<file path="src/rtl/circular_buffer_reader_if.sv">
// Handshake/bus bundle between the circular buffer reader and its controller/consumer.
// master drives control and stride inputs, slave (the reader) drives address and status.
interface circular_buffer_reader_if #(
  parameter int WIDTH     = 3,
  parameter int WIDTH_INC = 2
);
  logic                 stall;
  logic                 clr;
  logic                 ld;
  logic [WIDTH-1:0]     pin;
  logic [WIDTH-1:0]     max_count;
  logic [WIDTH_INC-1:0] inc;
  logic                 wr_adv;
  logic [WIDTH_INC-1:0] wr_inc;
  logic                 rd_ready;
  logic [WIDTH-1:0]     rd_addr;
  logic                 rd_valid;
  logic [WIDTH:0]       occupancy;
  logic                 empty;
  logic                 full;
  logic                 err;

  modport master (
    output stall, clr, ld, pin, max_count, inc, wr_adv, wr_inc, rd_ready,
    input  rd_addr, rd_valid, occupancy, empty, full, err
  );

  modport slave (
    input  stall, clr, ld, pin, max_count, inc, wr_adv, wr_inc, rd_ready,
    output rd_addr, rd_valid, occupancy, empty, full, err
  );
endinterface

</file>
<file path="src/rtl/circular_buffer_reader.sv">
// Read pointer / occupancy tracker mirroring the wrap-around write counter; 1-cycle write-to-read latency.
// Optional sticky overflow flag built only when CBR_OVERFLOW_ERR_EN is defined (otherwise err is tied 0).
module circular_buffer_reader #(
  parameter int WIDTH     = 3,
  parameter int WIDTH_INC = 2
) (
  input  logic                     clk,
  input  logic                     rst,
  circular_buffer_reader_if.slave  bus
);

  logic [WIDTH-1:0]   r_rd_addr;
  logic [WIDTH:0]     r_occupancy;

  logic               w_rd_valid;
  logic               w_pop;
  logic [WIDTH:0]     w_max_ext;
  logic [WIDTH:0]     w_inc_ext;
  logic [WIDTH:0]     w_sum;
  logic [WIDTH:0]     w_wrapped;
  logic [WIDTH+1:0]   w_add;
  logic [WIDTH+1:0]   w_sub;
  logic [WIDTH+1:0]   w_occ_next;
  logic               w_overflow;
  logic [WIDTH:0]     w_occ_sat;

  assign w_max_ext = {1'b0, bus.max_count};
  assign w_inc_ext = (WIDTH+1)'(bus.inc);

  // Pop needs a full stride available, which also rules out occupancy underflow.
  assign w_rd_valid = !bus.stall && (r_occupancy != '0) && (r_occupancy >= w_inc_ext);
  assign w_pop      = w_rd_valid && bus.rd_ready;

  assign w_sum     = {1'b0, r_rd_addr} + w_inc_ext;
  assign w_wrapped = (w_sum >= w_max_ext) ? (w_sum - w_max_ext) : w_sum;

  assign w_add      = bus.wr_adv ? (WIDTH+2)'(bus.wr_inc) : {(WIDTH+2){1'b0}};
  assign w_sub      = w_pop ? (WIDTH+2)'(bus.inc) : {(WIDTH+2){1'b0}};
  assign w_occ_next = {1'b0, r_occupancy} + w_add - w_sub;
  assign w_overflow = w_occ_next > {1'b0, w_max_ext};
  assign w_occ_sat  = w_overflow ? w_max_ext : (WIDTH+1)'(w_occ_next);

  always_ff @(posedge clk) begin
    if (rst) begin
      r_rd_addr   <= '0;
      r_occupancy <= '0;
    end else if (bus.stall) begin
      r_rd_addr   <= r_rd_addr;
      r_occupancy <= r_occupancy;
    end else if (bus.clr) begin
      r_rd_addr   <= '0;
      r_occupancy <= '0;
    end else if (bus.ld) begin
      r_rd_addr   <= bus.pin;
      r_occupancy <= '0;
    end else begin
      if (w_pop) begin
        r_rd_addr <= WIDTH'(w_wrapped);
      end
      r_occupancy <= w_occ_sat;
    end
  end

`ifdef CBR_OVERFLOW_ERR_EN
  logic r_err;

  // Sticky: only rst or clr release it; ld keeps the history of lost data.
  always_ff @(posedge clk) begin
    if (rst) begin
      r_err <= 1'b0;
    end else if (bus.stall) begin
      r_err <= r_err;
    end else if (bus.clr) begin
      r_err <= 1'b0;
    end else if (bus.ld) begin
      r_err <= r_err;
    end else if (w_overflow) begin
      r_err <= 1'b1;
    end
  end

  assign bus.err = r_err;
`else
  assign bus.err = 1'b0;
`endif

  assign bus.rd_addr   = r_rd_addr;
  assign bus.occupancy = r_occupancy;
  assign bus.rd_valid  = w_rd_valid;
  assign bus.empty     = (r_occupancy == '0);
  assign bus.full      = (r_occupancy == w_max_ext);

endmodule

</file>
<file path="src/flat_wrapper.sv">
// flat-port wrapper written by rule: the top's interface ports become plain ports
module circular_buffer_reader_flat 
#(
  parameter int WIDTH     = 3,
  parameter int WIDTH_INC = 2
)
  (clk, rst, bus_stall, bus_clr, bus_ld, bus_pin, bus_max_count, bus_inc, bus_wr_adv, bus_wr_inc, bus_rd_ready, bus_rd_addr, bus_rd_valid, bus_occupancy, bus_empty, bus_full, bus_err);
  circular_buffer_reader_if #(.WIDTH(WIDTH), .WIDTH_INC(WIDTH_INC)) bus_i ();
  input  logic clk;
  input  logic rst;
  input wire logic [$bits(bus_i.stall)-1:0] bus_stall;
  input wire logic [$bits(bus_i.clr)-1:0] bus_clr;
  input wire logic [$bits(bus_i.ld)-1:0] bus_ld;
  input wire logic [$bits(bus_i.pin)-1:0] bus_pin;
  input wire logic [$bits(bus_i.max_count)-1:0] bus_max_count;
  input wire logic [$bits(bus_i.inc)-1:0] bus_inc;
  input wire logic [$bits(bus_i.wr_adv)-1:0] bus_wr_adv;
  input wire logic [$bits(bus_i.wr_inc)-1:0] bus_wr_inc;
  input wire logic [$bits(bus_i.rd_ready)-1:0] bus_rd_ready;
  output wire logic [$bits(bus_i.rd_addr)-1:0] bus_rd_addr;
  output wire logic [$bits(bus_i.rd_valid)-1:0] bus_rd_valid;
  output wire logic [$bits(bus_i.occupancy)-1:0] bus_occupancy;
  output wire logic [$bits(bus_i.empty)-1:0] bus_empty;
  output wire logic [$bits(bus_i.full)-1:0] bus_full;
  output wire logic [$bits(bus_i.err)-1:0] bus_err;
  assign bus_i.stall = bus_stall;
  assign bus_i.clr = bus_clr;
  assign bus_i.ld = bus_ld;
  assign bus_i.pin = bus_pin;
  assign bus_i.max_count = bus_max_count;
  assign bus_i.inc = bus_inc;
  assign bus_i.wr_adv = bus_wr_adv;
  assign bus_i.wr_inc = bus_wr_inc;
  assign bus_i.rd_ready = bus_rd_ready;
  assign bus_rd_addr = bus_i.rd_addr;
  assign bus_rd_valid = bus_i.rd_valid;
  assign bus_occupancy = bus_i.occupancy;
  assign bus_empty = bus_i.empty;
  assign bus_full = bus_i.full;
  assign bus_err = bus_i.err;
  circular_buffer_reader #(.WIDTH(WIDTH), .WIDTH_INC(WIDTH_INC)) u_core (.clk(clk), .rst(rst), .bus(bus_i));
endmodule
</file>
<file path="config.mk">
export PLATFORM = ihp-sg13g2
export DESIGN_NAME = circular_buffer_reader_flat
export DESIGN_NICKNAME = d
export VERILOG_FILES = /design/src/rtl/circular_buffer_reader_if.sv /design/src/rtl/circular_buffer_reader.sv /design/src/flat_wrapper.sv
export SDC_FILE = /design/constraint.sdc
export NUM_CORES = 1
export LEC_CHECK = 0
export ABC_CLOCK_PERIOD_IN_PS = 2000
export BUFFER_PORTS_ARGS = -buffer_cell sg13g2_buf_4
export CAP_MARGIN = 20
export CORE_AREA = 24 24 87 90
export DETAILED_ROUTE_END_ITERATION = 16
export DIE_AREA = 0 0 111 114
export PLACE_DENSITY = 0.65
export SETUP_SLACK_MARGIN = 0.4
export SLEW_MARGIN = 20
export SYNTH_ARGS = -nofsm -noshare
export SYNTH_HDL_FRONTEND = slang
export SYNTH_SLANG_ARGS = --single-unit
</file>
<file path="constraint.sdc">
create_clock -name clk -period 2 [get_ports clk]
set_clock_uncertainty 0.1 [all_clocks]
set_input_delay 0.4 -clock clk [delete_from_list [all_inputs] [get_ports clk]]
set_output_delay 0.4 -clock clk [all_outputs]
set_load 0.005 [all_outputs]
</file>
==> results.toml, run 1 <==
[critical_path]
reg2reg_to = "u_core.bus.occupancy[0]$_SDFFE_PP0N_"
required_ns = 1.94
startpoint = "bus_stall"
critPathArrivalTime_ns = 1.86
cp_max_fo = 4
r2r-start = "u_core.bus.occupancy[1]$_SDFFE_PP0N_"
r2r_cells = 10
critPathKind = "in2reg"
setup.worst_path.start_class = "input port"
r2r_setup_slack_ns = 0.14
critPathCaptureType = "flip-flop"
cp-endpoint = "u_core.bus.occupancy[0]$_SDFFE_PP0N_"

[cells_and_area]
syn_to_final_growth_pct = 34.1
finish.utilization_pct = 62.5
drive_gt1_share_pct = 22.3
layout.nets = 221
n_antenna_cell = 0

[timing]
tightestPinTransition_ns = 0.258
fin_crit_sh_pct = 95.9
period_needed_ns = 1.92
hold_viol = 0
rsz0062_at_grt = "yes"
finalMaxSlewViolations = 0
drv_fanout = 0
finalSetupViolations = 0
holdWs_ns = 0.271
max_slew_margin_pct = 89.7
max_freq_mhz = 521
timing.final.ws_setup_ns = 0.0810

[clock_tree]
path_clk_slew_ns = 0.05
cts_root_buffer = "buf_2"
htree_levels = 1
cts.sinks = 6
insertion_delay_ns = 0.15
clockBufferDepth = 2
cts_tree = "done"
cts_hold_buf = 0
cts_made_buffers = 3

[global_routing]
grt_pass1_wl_mm = 6.88
grtUsageTotal_pct = 4.81
antenna_found_initial = 0
grt_max_degree = 9
grt_pass1_vias = 1143
grt_overflow_total = 0

[routing]
wl_per_cell_um = 23.7
post_drt_via_cell_ratio = 6.20
vias = 1252
drt_iter0_markers = 117
ant_nets = 0
firstDrtPassIters = 4
route.metal4.wl_um = 292
wl_metal3_mm = 2.13
metal2_length_mm = 2.37
routed_wirelength_mm = 4.79
route.detailed.drc = 0

[logic_synthesis]
synth.cell_area_mm2 = 0.00177
synth_seq_cells = 6
synth_top_area_cell = "dfrbpq_1"
netlist_top_cells_area = "dfrbpq_1 17%, a21oi_1 8.7%, xor2_1 7.4%, xnor2_1 6.6%, nand2_1 5.7%"
synth_cell_types = 30
yosys.area.top_type_share_pct = 16.6
syn-instance-count = 150
ys_seq_area_share_pct = 16.6
ys_warn_count = 1
syn_avg_cell_area_um2 = 11.8

[floorplanning]
num_rows = 16
ios = 28
initial_utilization_pct = 46.6
fp.coreArea_mm2 = 0.00380
die_area_mm2 = 0.0127
die_y_um = 114
tap_cells = 0
die_x_um = 111

[placed_design]
gp_congestion = 0.507
dp_hpwl_mm = 3.55
pre_cts_ws_ns = -0.0406
io_buffers = 25

[pwr]
p_leak_nw = 104
p_per_area_mw_per_mm2 = 171
vdd_drop_max_v = 0.00261

[run_status]
status = "complete, no violations"

[min_path]
hold_class = "reg2reg"
whs_path_depth = 2

[job]
drv_cap = 0
## layer usage
layer,track usage [%],up-vias,share of wire (%)
Metal5,0,-,0
Metal4,0,0,6.1
Metal3,7.84,63,44
Metal2,11.9,573,49
Metal1,-,616,-
## state kept, by name, summed over array words and instances (netlist names)
name	flops
u_core.bus.rd_addr	3
u_core.bus.occupancy	3
## report_power, final
group          internal (mW)  switching, mW
combinational         0.0852         0.0819
sequential             0.169        0.00678
clock                 0.0296         0.0330
## final cells by class
| cell class | count | area [um^2] |
|---|---|---|
| tie cells | 8 | 58.1 |
| flip-flops and latches | 6 | 296 |
| repair buffers | 53 | 622 |
| multi-input cells | 122 | 1320 |
| fillers | 208 | 1430 |
| inverters | 10 | 56.2 |
| clock buffers | 3 | 27.2 |
## timing repair
action                     in CTS  in global routing
setup endpoints to repair       3                  6
setup buffers                   7                 11
resized for setup               6                 13
pin swaps                      13                 20
## per-stage QoR
step           area, um^2  cells  power [mW]  setup TNS (ns)
2_1_floorplan        1810    156       0.272               0
3_3_place_gp         2110    181       0.315               0
3_5_place_dp         2110    181       0.319         -0.0406
4_1_cts              2240    191       0.394               0
5_1_grt              2380    202       0.430               0
6_report             2380    202       0.406               0
## Yosys cell counts
| cell | count |
|---|---|
| buf_1 | 3 |
| and4_1 | 1 |
| nand3_1 | 3 |
| nor3_1 | 8 |
| nand2b_1 | 3 |
| tiehi | 1 |
| nand2_1 | 14 |
| nor2b_1 | 6 |
| nor4_1 | 2 |
| buf_8 | 2 |
| mux2_1 | 1 |
| nor3_2 | 1 |
| or2_2 | 1 |
| o21ai_1 | 10 |
| tielo | 1 |
| nor2_1 | 8 |
| xor2_1 | 9 |
| a221oi_1 | 6 |
| a21oi_1 | 17 |
| a22oi_1 | 4 |
| or2_1 | 4 |
| xnor2_1 | 8 |
| or3_1 | 1 |
| buf_4 | 5 |
| and3_1 | 2 |
| inv_1 | 10 |
| and2_1 | 5 |
| dfrbpq_1 | 6 |
| a21o_1 | 3 |
| nand3b_1 | 5 |
## worst min-delay path by stage
stage                                      endpoint                               start  slack [ns]
4_1_cts          u_core.bus.rd_addr[2]$_SDFFE_PP0P_  u_core.bus.rd_addr[2]$_SDFFE_PP0P_        0.28
3_3_place_gp     u_core.bus.rd_addr[2]$_SDFFE_PP0P_  u_core.bus.rd_addr[2]$_SDFFE_PP0P_        0.26
2_1_floorplan    u_core.bus.rd_addr[2]$_SDFFE_PP0P_  u_core.bus.rd_addr[2]$_SDFFE_PP0P_        0.22
5_1_grt        u_core.bus.occupancy[2]$_SDFFE_PP0N_                                 rst        0.30
3_5_place_dp     u_core.bus.rd_addr[2]$_SDFFE_PP0P_  u_core.bus.rd_addr[2]$_SDFFE_PP0P_        0.26
6_report         u_core.bus.rd_addr[2]$_SDFFE_PP0P_  u_core.bus.rd_addr[2]$_SDFFE_PP0P_        0.27
## placed cells by master, fill, tap and decap left out, types with 4 or more instances in the layout
master,n
buf_1,24
buf_4,22
nand2_1,13
a21oi_1,13
o21ai_1,10
xor2_1,9
inv_1,9
xnor2_1,8
nor2_1,7
buf_2,7
nor3_1,6
nor2b_1,6
a221oi_1,6
tiehi,6
and2_1,5
nand3b_1,5
dfrbpq_1,5
a22oi_1,4
or2_1,4
a21oi_2,4
## critical path: stages
cell and delay, ns:
buf_16 0.06, buf_2 0.08, nand3b_1 0.13, a221oi_1 0.20
buf_1 0.13, buf_1 0.09, and2_1 0.09, o21ai_1 0.12
xnor2_1 0.15, a221oi_1 0.19, and4_1 0.19, nor3_2 0.04
## cells by family after synthesis
family                 after synthesis  share of synthesized area (%)
flip-flops                           6                           16.6
AND/OR/NAND/NOR                     64                           33.2
AO/OA/AOI/OAI                       40                           23.4
multiplexers                         1                           1.02
buffers and inverters               20                           11.1
other                                2                          0.820
XOR/XNOR                            17                           13.9
No activity file was read; power rests on OpenSTA's default activity.
==> inputs of run 2 (changes only) <==
==> constraint.sdc (replaced) <==
create_clock -name clk -period 2 [get_ports clk]
set_clock_uncertainty 0.1 [all_clocks]
set_input_delay 0.3 -clock clk [delete_from_list [all_inputs] [get_ports clk]]
set_output_delay 0.3 -clock clk [all_outputs]
set_load 0.005 [all_outputs]
==> run 2 against run 1 <==
Compared with the run above:
- fmax grew 12%
- critical endpoint unchanged
- combinational power shrank 7%
- largest cell class unchanged
- sequential power is essentially flat
- power shrank 2.4%
- register-to-register slack gained 0.19 ns
- sequential cell count is the same
==> results.toml, run 2 (synthesis results as in run 1) <==
[run_status]
status = "complete, no violations"

[timing]
finalMaxSlewViolations = 0
fin_setup_tns_ns = 0
hold_viol = 0
tightestPinTransition_ns = 0.218
fin_crit_sh_pct = 85.5
holdWs_ns = 0.203
finalSetupViolations = 0
max_freq_mhz = 585
rsz0062_at_grt = "yes"
max_slew_margin_pct = 91.3
period_needed_ns = 1.71
drv_fanout = 0

[placed_design]
dp_hpwl_mm = 3.40
io_buffers = 25
dp.cells = 182
gp_congestion = 0.500

[pwr]
seqPwrFrac_pct = 44.3
p_clk_share_pct = 16.5
combPwrFrac_pct = 39.2
p_int_mw = 0.281
power_mw = 0.396
vdd_drop_max_v = 0.00121
sw_frac_of_total_pct = 29.0
switching_power_mw = 0.115
p_per_area_mw_per_mm2 = 173
p_leak_nw = 106

[min_path]
whs_endpoint = "u_core.bus.occupancy[1]$_SDFFE_PP0N_"
whs_path_depth = 2
hold_class = "in2reg"
worstHoldStart = "rst"

[clock_tree]
cts.sinks = 6
path_clk_slew_ns = 0.05
htree_levels = 1
clockBufferDepth = 2
insertion_delay_ns = 0.15
cts_tree = "done"
cts_hold_buf = 0
cts_made_buffers = 3
cts_root_buffer = "buf_2"

[cells_and_area]
final_common_cell = "buf_4"
drive_gt1_share_pct = 19.9
syn_to_final_growth_pct = 29.2
final_cell_mix = "24 x buf_4, 18 x buf_1, 16 x a21oi_1"
final_cells = 196
layout.nets = 215
n_antenna_cell = 0

[critical_path]
critPathKind = "in2reg"
cp_max_fo = 4
crit_slowest_cell = "and4_1"
reg2reg_to = "u_core.bus.occupancy[0]$_SDFFE_PP0N_"
critPathArrivalTime_ns = 1.65
critPathCaptureType = "flip-flop"
crit_family = "simple AND/OR/NAND/NOR gates"
required_ns = 1.94
r2r-start = "u_core.bus.occupancy[2]$_SDFFE_PP0N_"
setup.worst_path.start_class = "input port"
slowest_delay_ns = 0.20
r2r_cells = 10
path_cells = "buf_4 -> nand3b_1 -> buf_1 -> a21oi_2 -> mux2_1 -> xnor2_1 -> buf_2 -> xor2_1 -> o21ai_1 -> a221oi_1 -> and4_1 -> nor3_2"
crit_buf_inv = 3
r2r_setup_slack_ns = 0.33

[floorplanning]
num_rows = 16
die_y_um = 114
die_area_mm2 = 0.0127
tap_cells = 0
initial_utilization_pct = 46.6
fp.coreArea_mm2 = 0.00380
ios = 28
die_x_um = 111

[global_routing]
grt_pass1_vias = 1150
antenna_found_initial = 0
grtUsageTotal_pct = 4.86
grt_pass1_wl_mm = 6.85
grt_max_degree = 9
grt_overflow_total = 0

[routing]
firstDrtPassIters = 4
drt_iter0_markers = 54
wl_per_cell_um = 22.1
ant_nets = 0
post_drt_via_cell_ratio = 5.82
route.detailed.drc = 0
routed_wirelength_mm = 4.33
vias = 1140

[job]
drv_cap = 0
==> run 2: cell types whose count changed in the layout (fill, tap and decap cells not counted), moves of 2 or more <==
| cell | previous run | this run |
|---|---|---|
| buf_1 | 24 | 18 |
| a21oi_1 | 13 | 16 |
| a21oi_2 | 4 | 1 |
| buf_4 | 22 | 24 |
| dfrbpq_1 | 5 | 3 |
| dfrbpq_2 | 1 | 3 |
| nor3_1 | 6 | 8 |
| nor3_2 | 3 | 1 |
==> run 2: worst max-delay path by stage <==
stage	start	end	slack (ns)	depth (start not counted)
global placement	bus_inc[1]	u_core.bus.occupancy[0]$_SDFFE_PP0N_	0.16	10
floorplan	bus_stall	u_core.bus.occupancy[0]$_SDFFE_PP0N_	0.26	9
detailed placement	bus_inc[1]	u_core.bus.occupancy[0]$_SDFFE_PP0N_	0.08	10
global route	bus_rd_ready	u_core.bus.occupancy[0]$_SDFFE_PP0N_	0.18	13
CTS	bus_stall	u_core.bus.occupancy[0]$_SDFFE_PP0N_	0.35	10
finish	bus_rd_ready	u_core.bus.occupancy[0]$_SDFFE_PP0N_	0.29	12
==> run 2: through the flow <==
step | setup slack, ns | util (%) | area [um^2]
2_1_floorplan | 0.258 | - | 1810
3_3_place_gp | 0.164 | 55.6 | 2120
3_5_place_dp | 0.0771 | 55.6 | 2120
4_1_cts | 0.347 | 59.4 | 2260
5_1_grt | 0.183 | 60.2 | 2290
6_report | 0.291 | 60.2 | 2290
==> run 2: timing repair <==
item,in CTS,in global routing
setup endpoints to repair,3,5
resized for setup,4,8
pin swaps,9,7
setup buffers,10,1
==> run 2: worst reg2reg max path: stages (launching register included) <==
cell and delay, ns:
dfrbpq_2 0.20, buf_4 0.11, nor2_1 0.04, a221oi_1 0.17, inv_1 0.08, a221oi_1 0.17
o21ai_1 0.13, xnor2_1 0.15, a221oi_1 0.18, and4_1 0.20, nor3_2 0.04
==> run 2: final cells by class <==
cell class	count	area (um^2)
fillers	227	1520
multi-input cells	122	1270
repair buffers	47	575
flip-flops and latches	6	299
tie cells	8	58.1
inverters	10	56.2
clock buffers	3	27.2
==> run 2: power groups by stage <==
stage / logic (mW) / registers [mW] / clock network [mW]
2_1_floorplan: 0.0974 / 0.174 / 0
3_3_place_gp: 0.138 / 0.177 / 0
3_5_place_dp: 0.139 / 0.177 / 0
4_1_cts: 0.151 / 0.175 / 0.0652
5_1_grt: 0.172 / 0.176 / 0.0703
6_report: 0.155 / 0.176 / 0.0654
==> run 2: per-layer routing <==
layer | wire length [um] | vias to the layer above | part of all wire (%) | GRT usage [%]
Metal4 | 108 | 0 | 2.5 | 0
Metal3 | 1990 | 21 | 46 | 8.24
Metal1 | - | 605 | - | -
Metal5 | 0 | - | 0 | 0
Metal2 | 2230 | 514 | 51 | 11.6
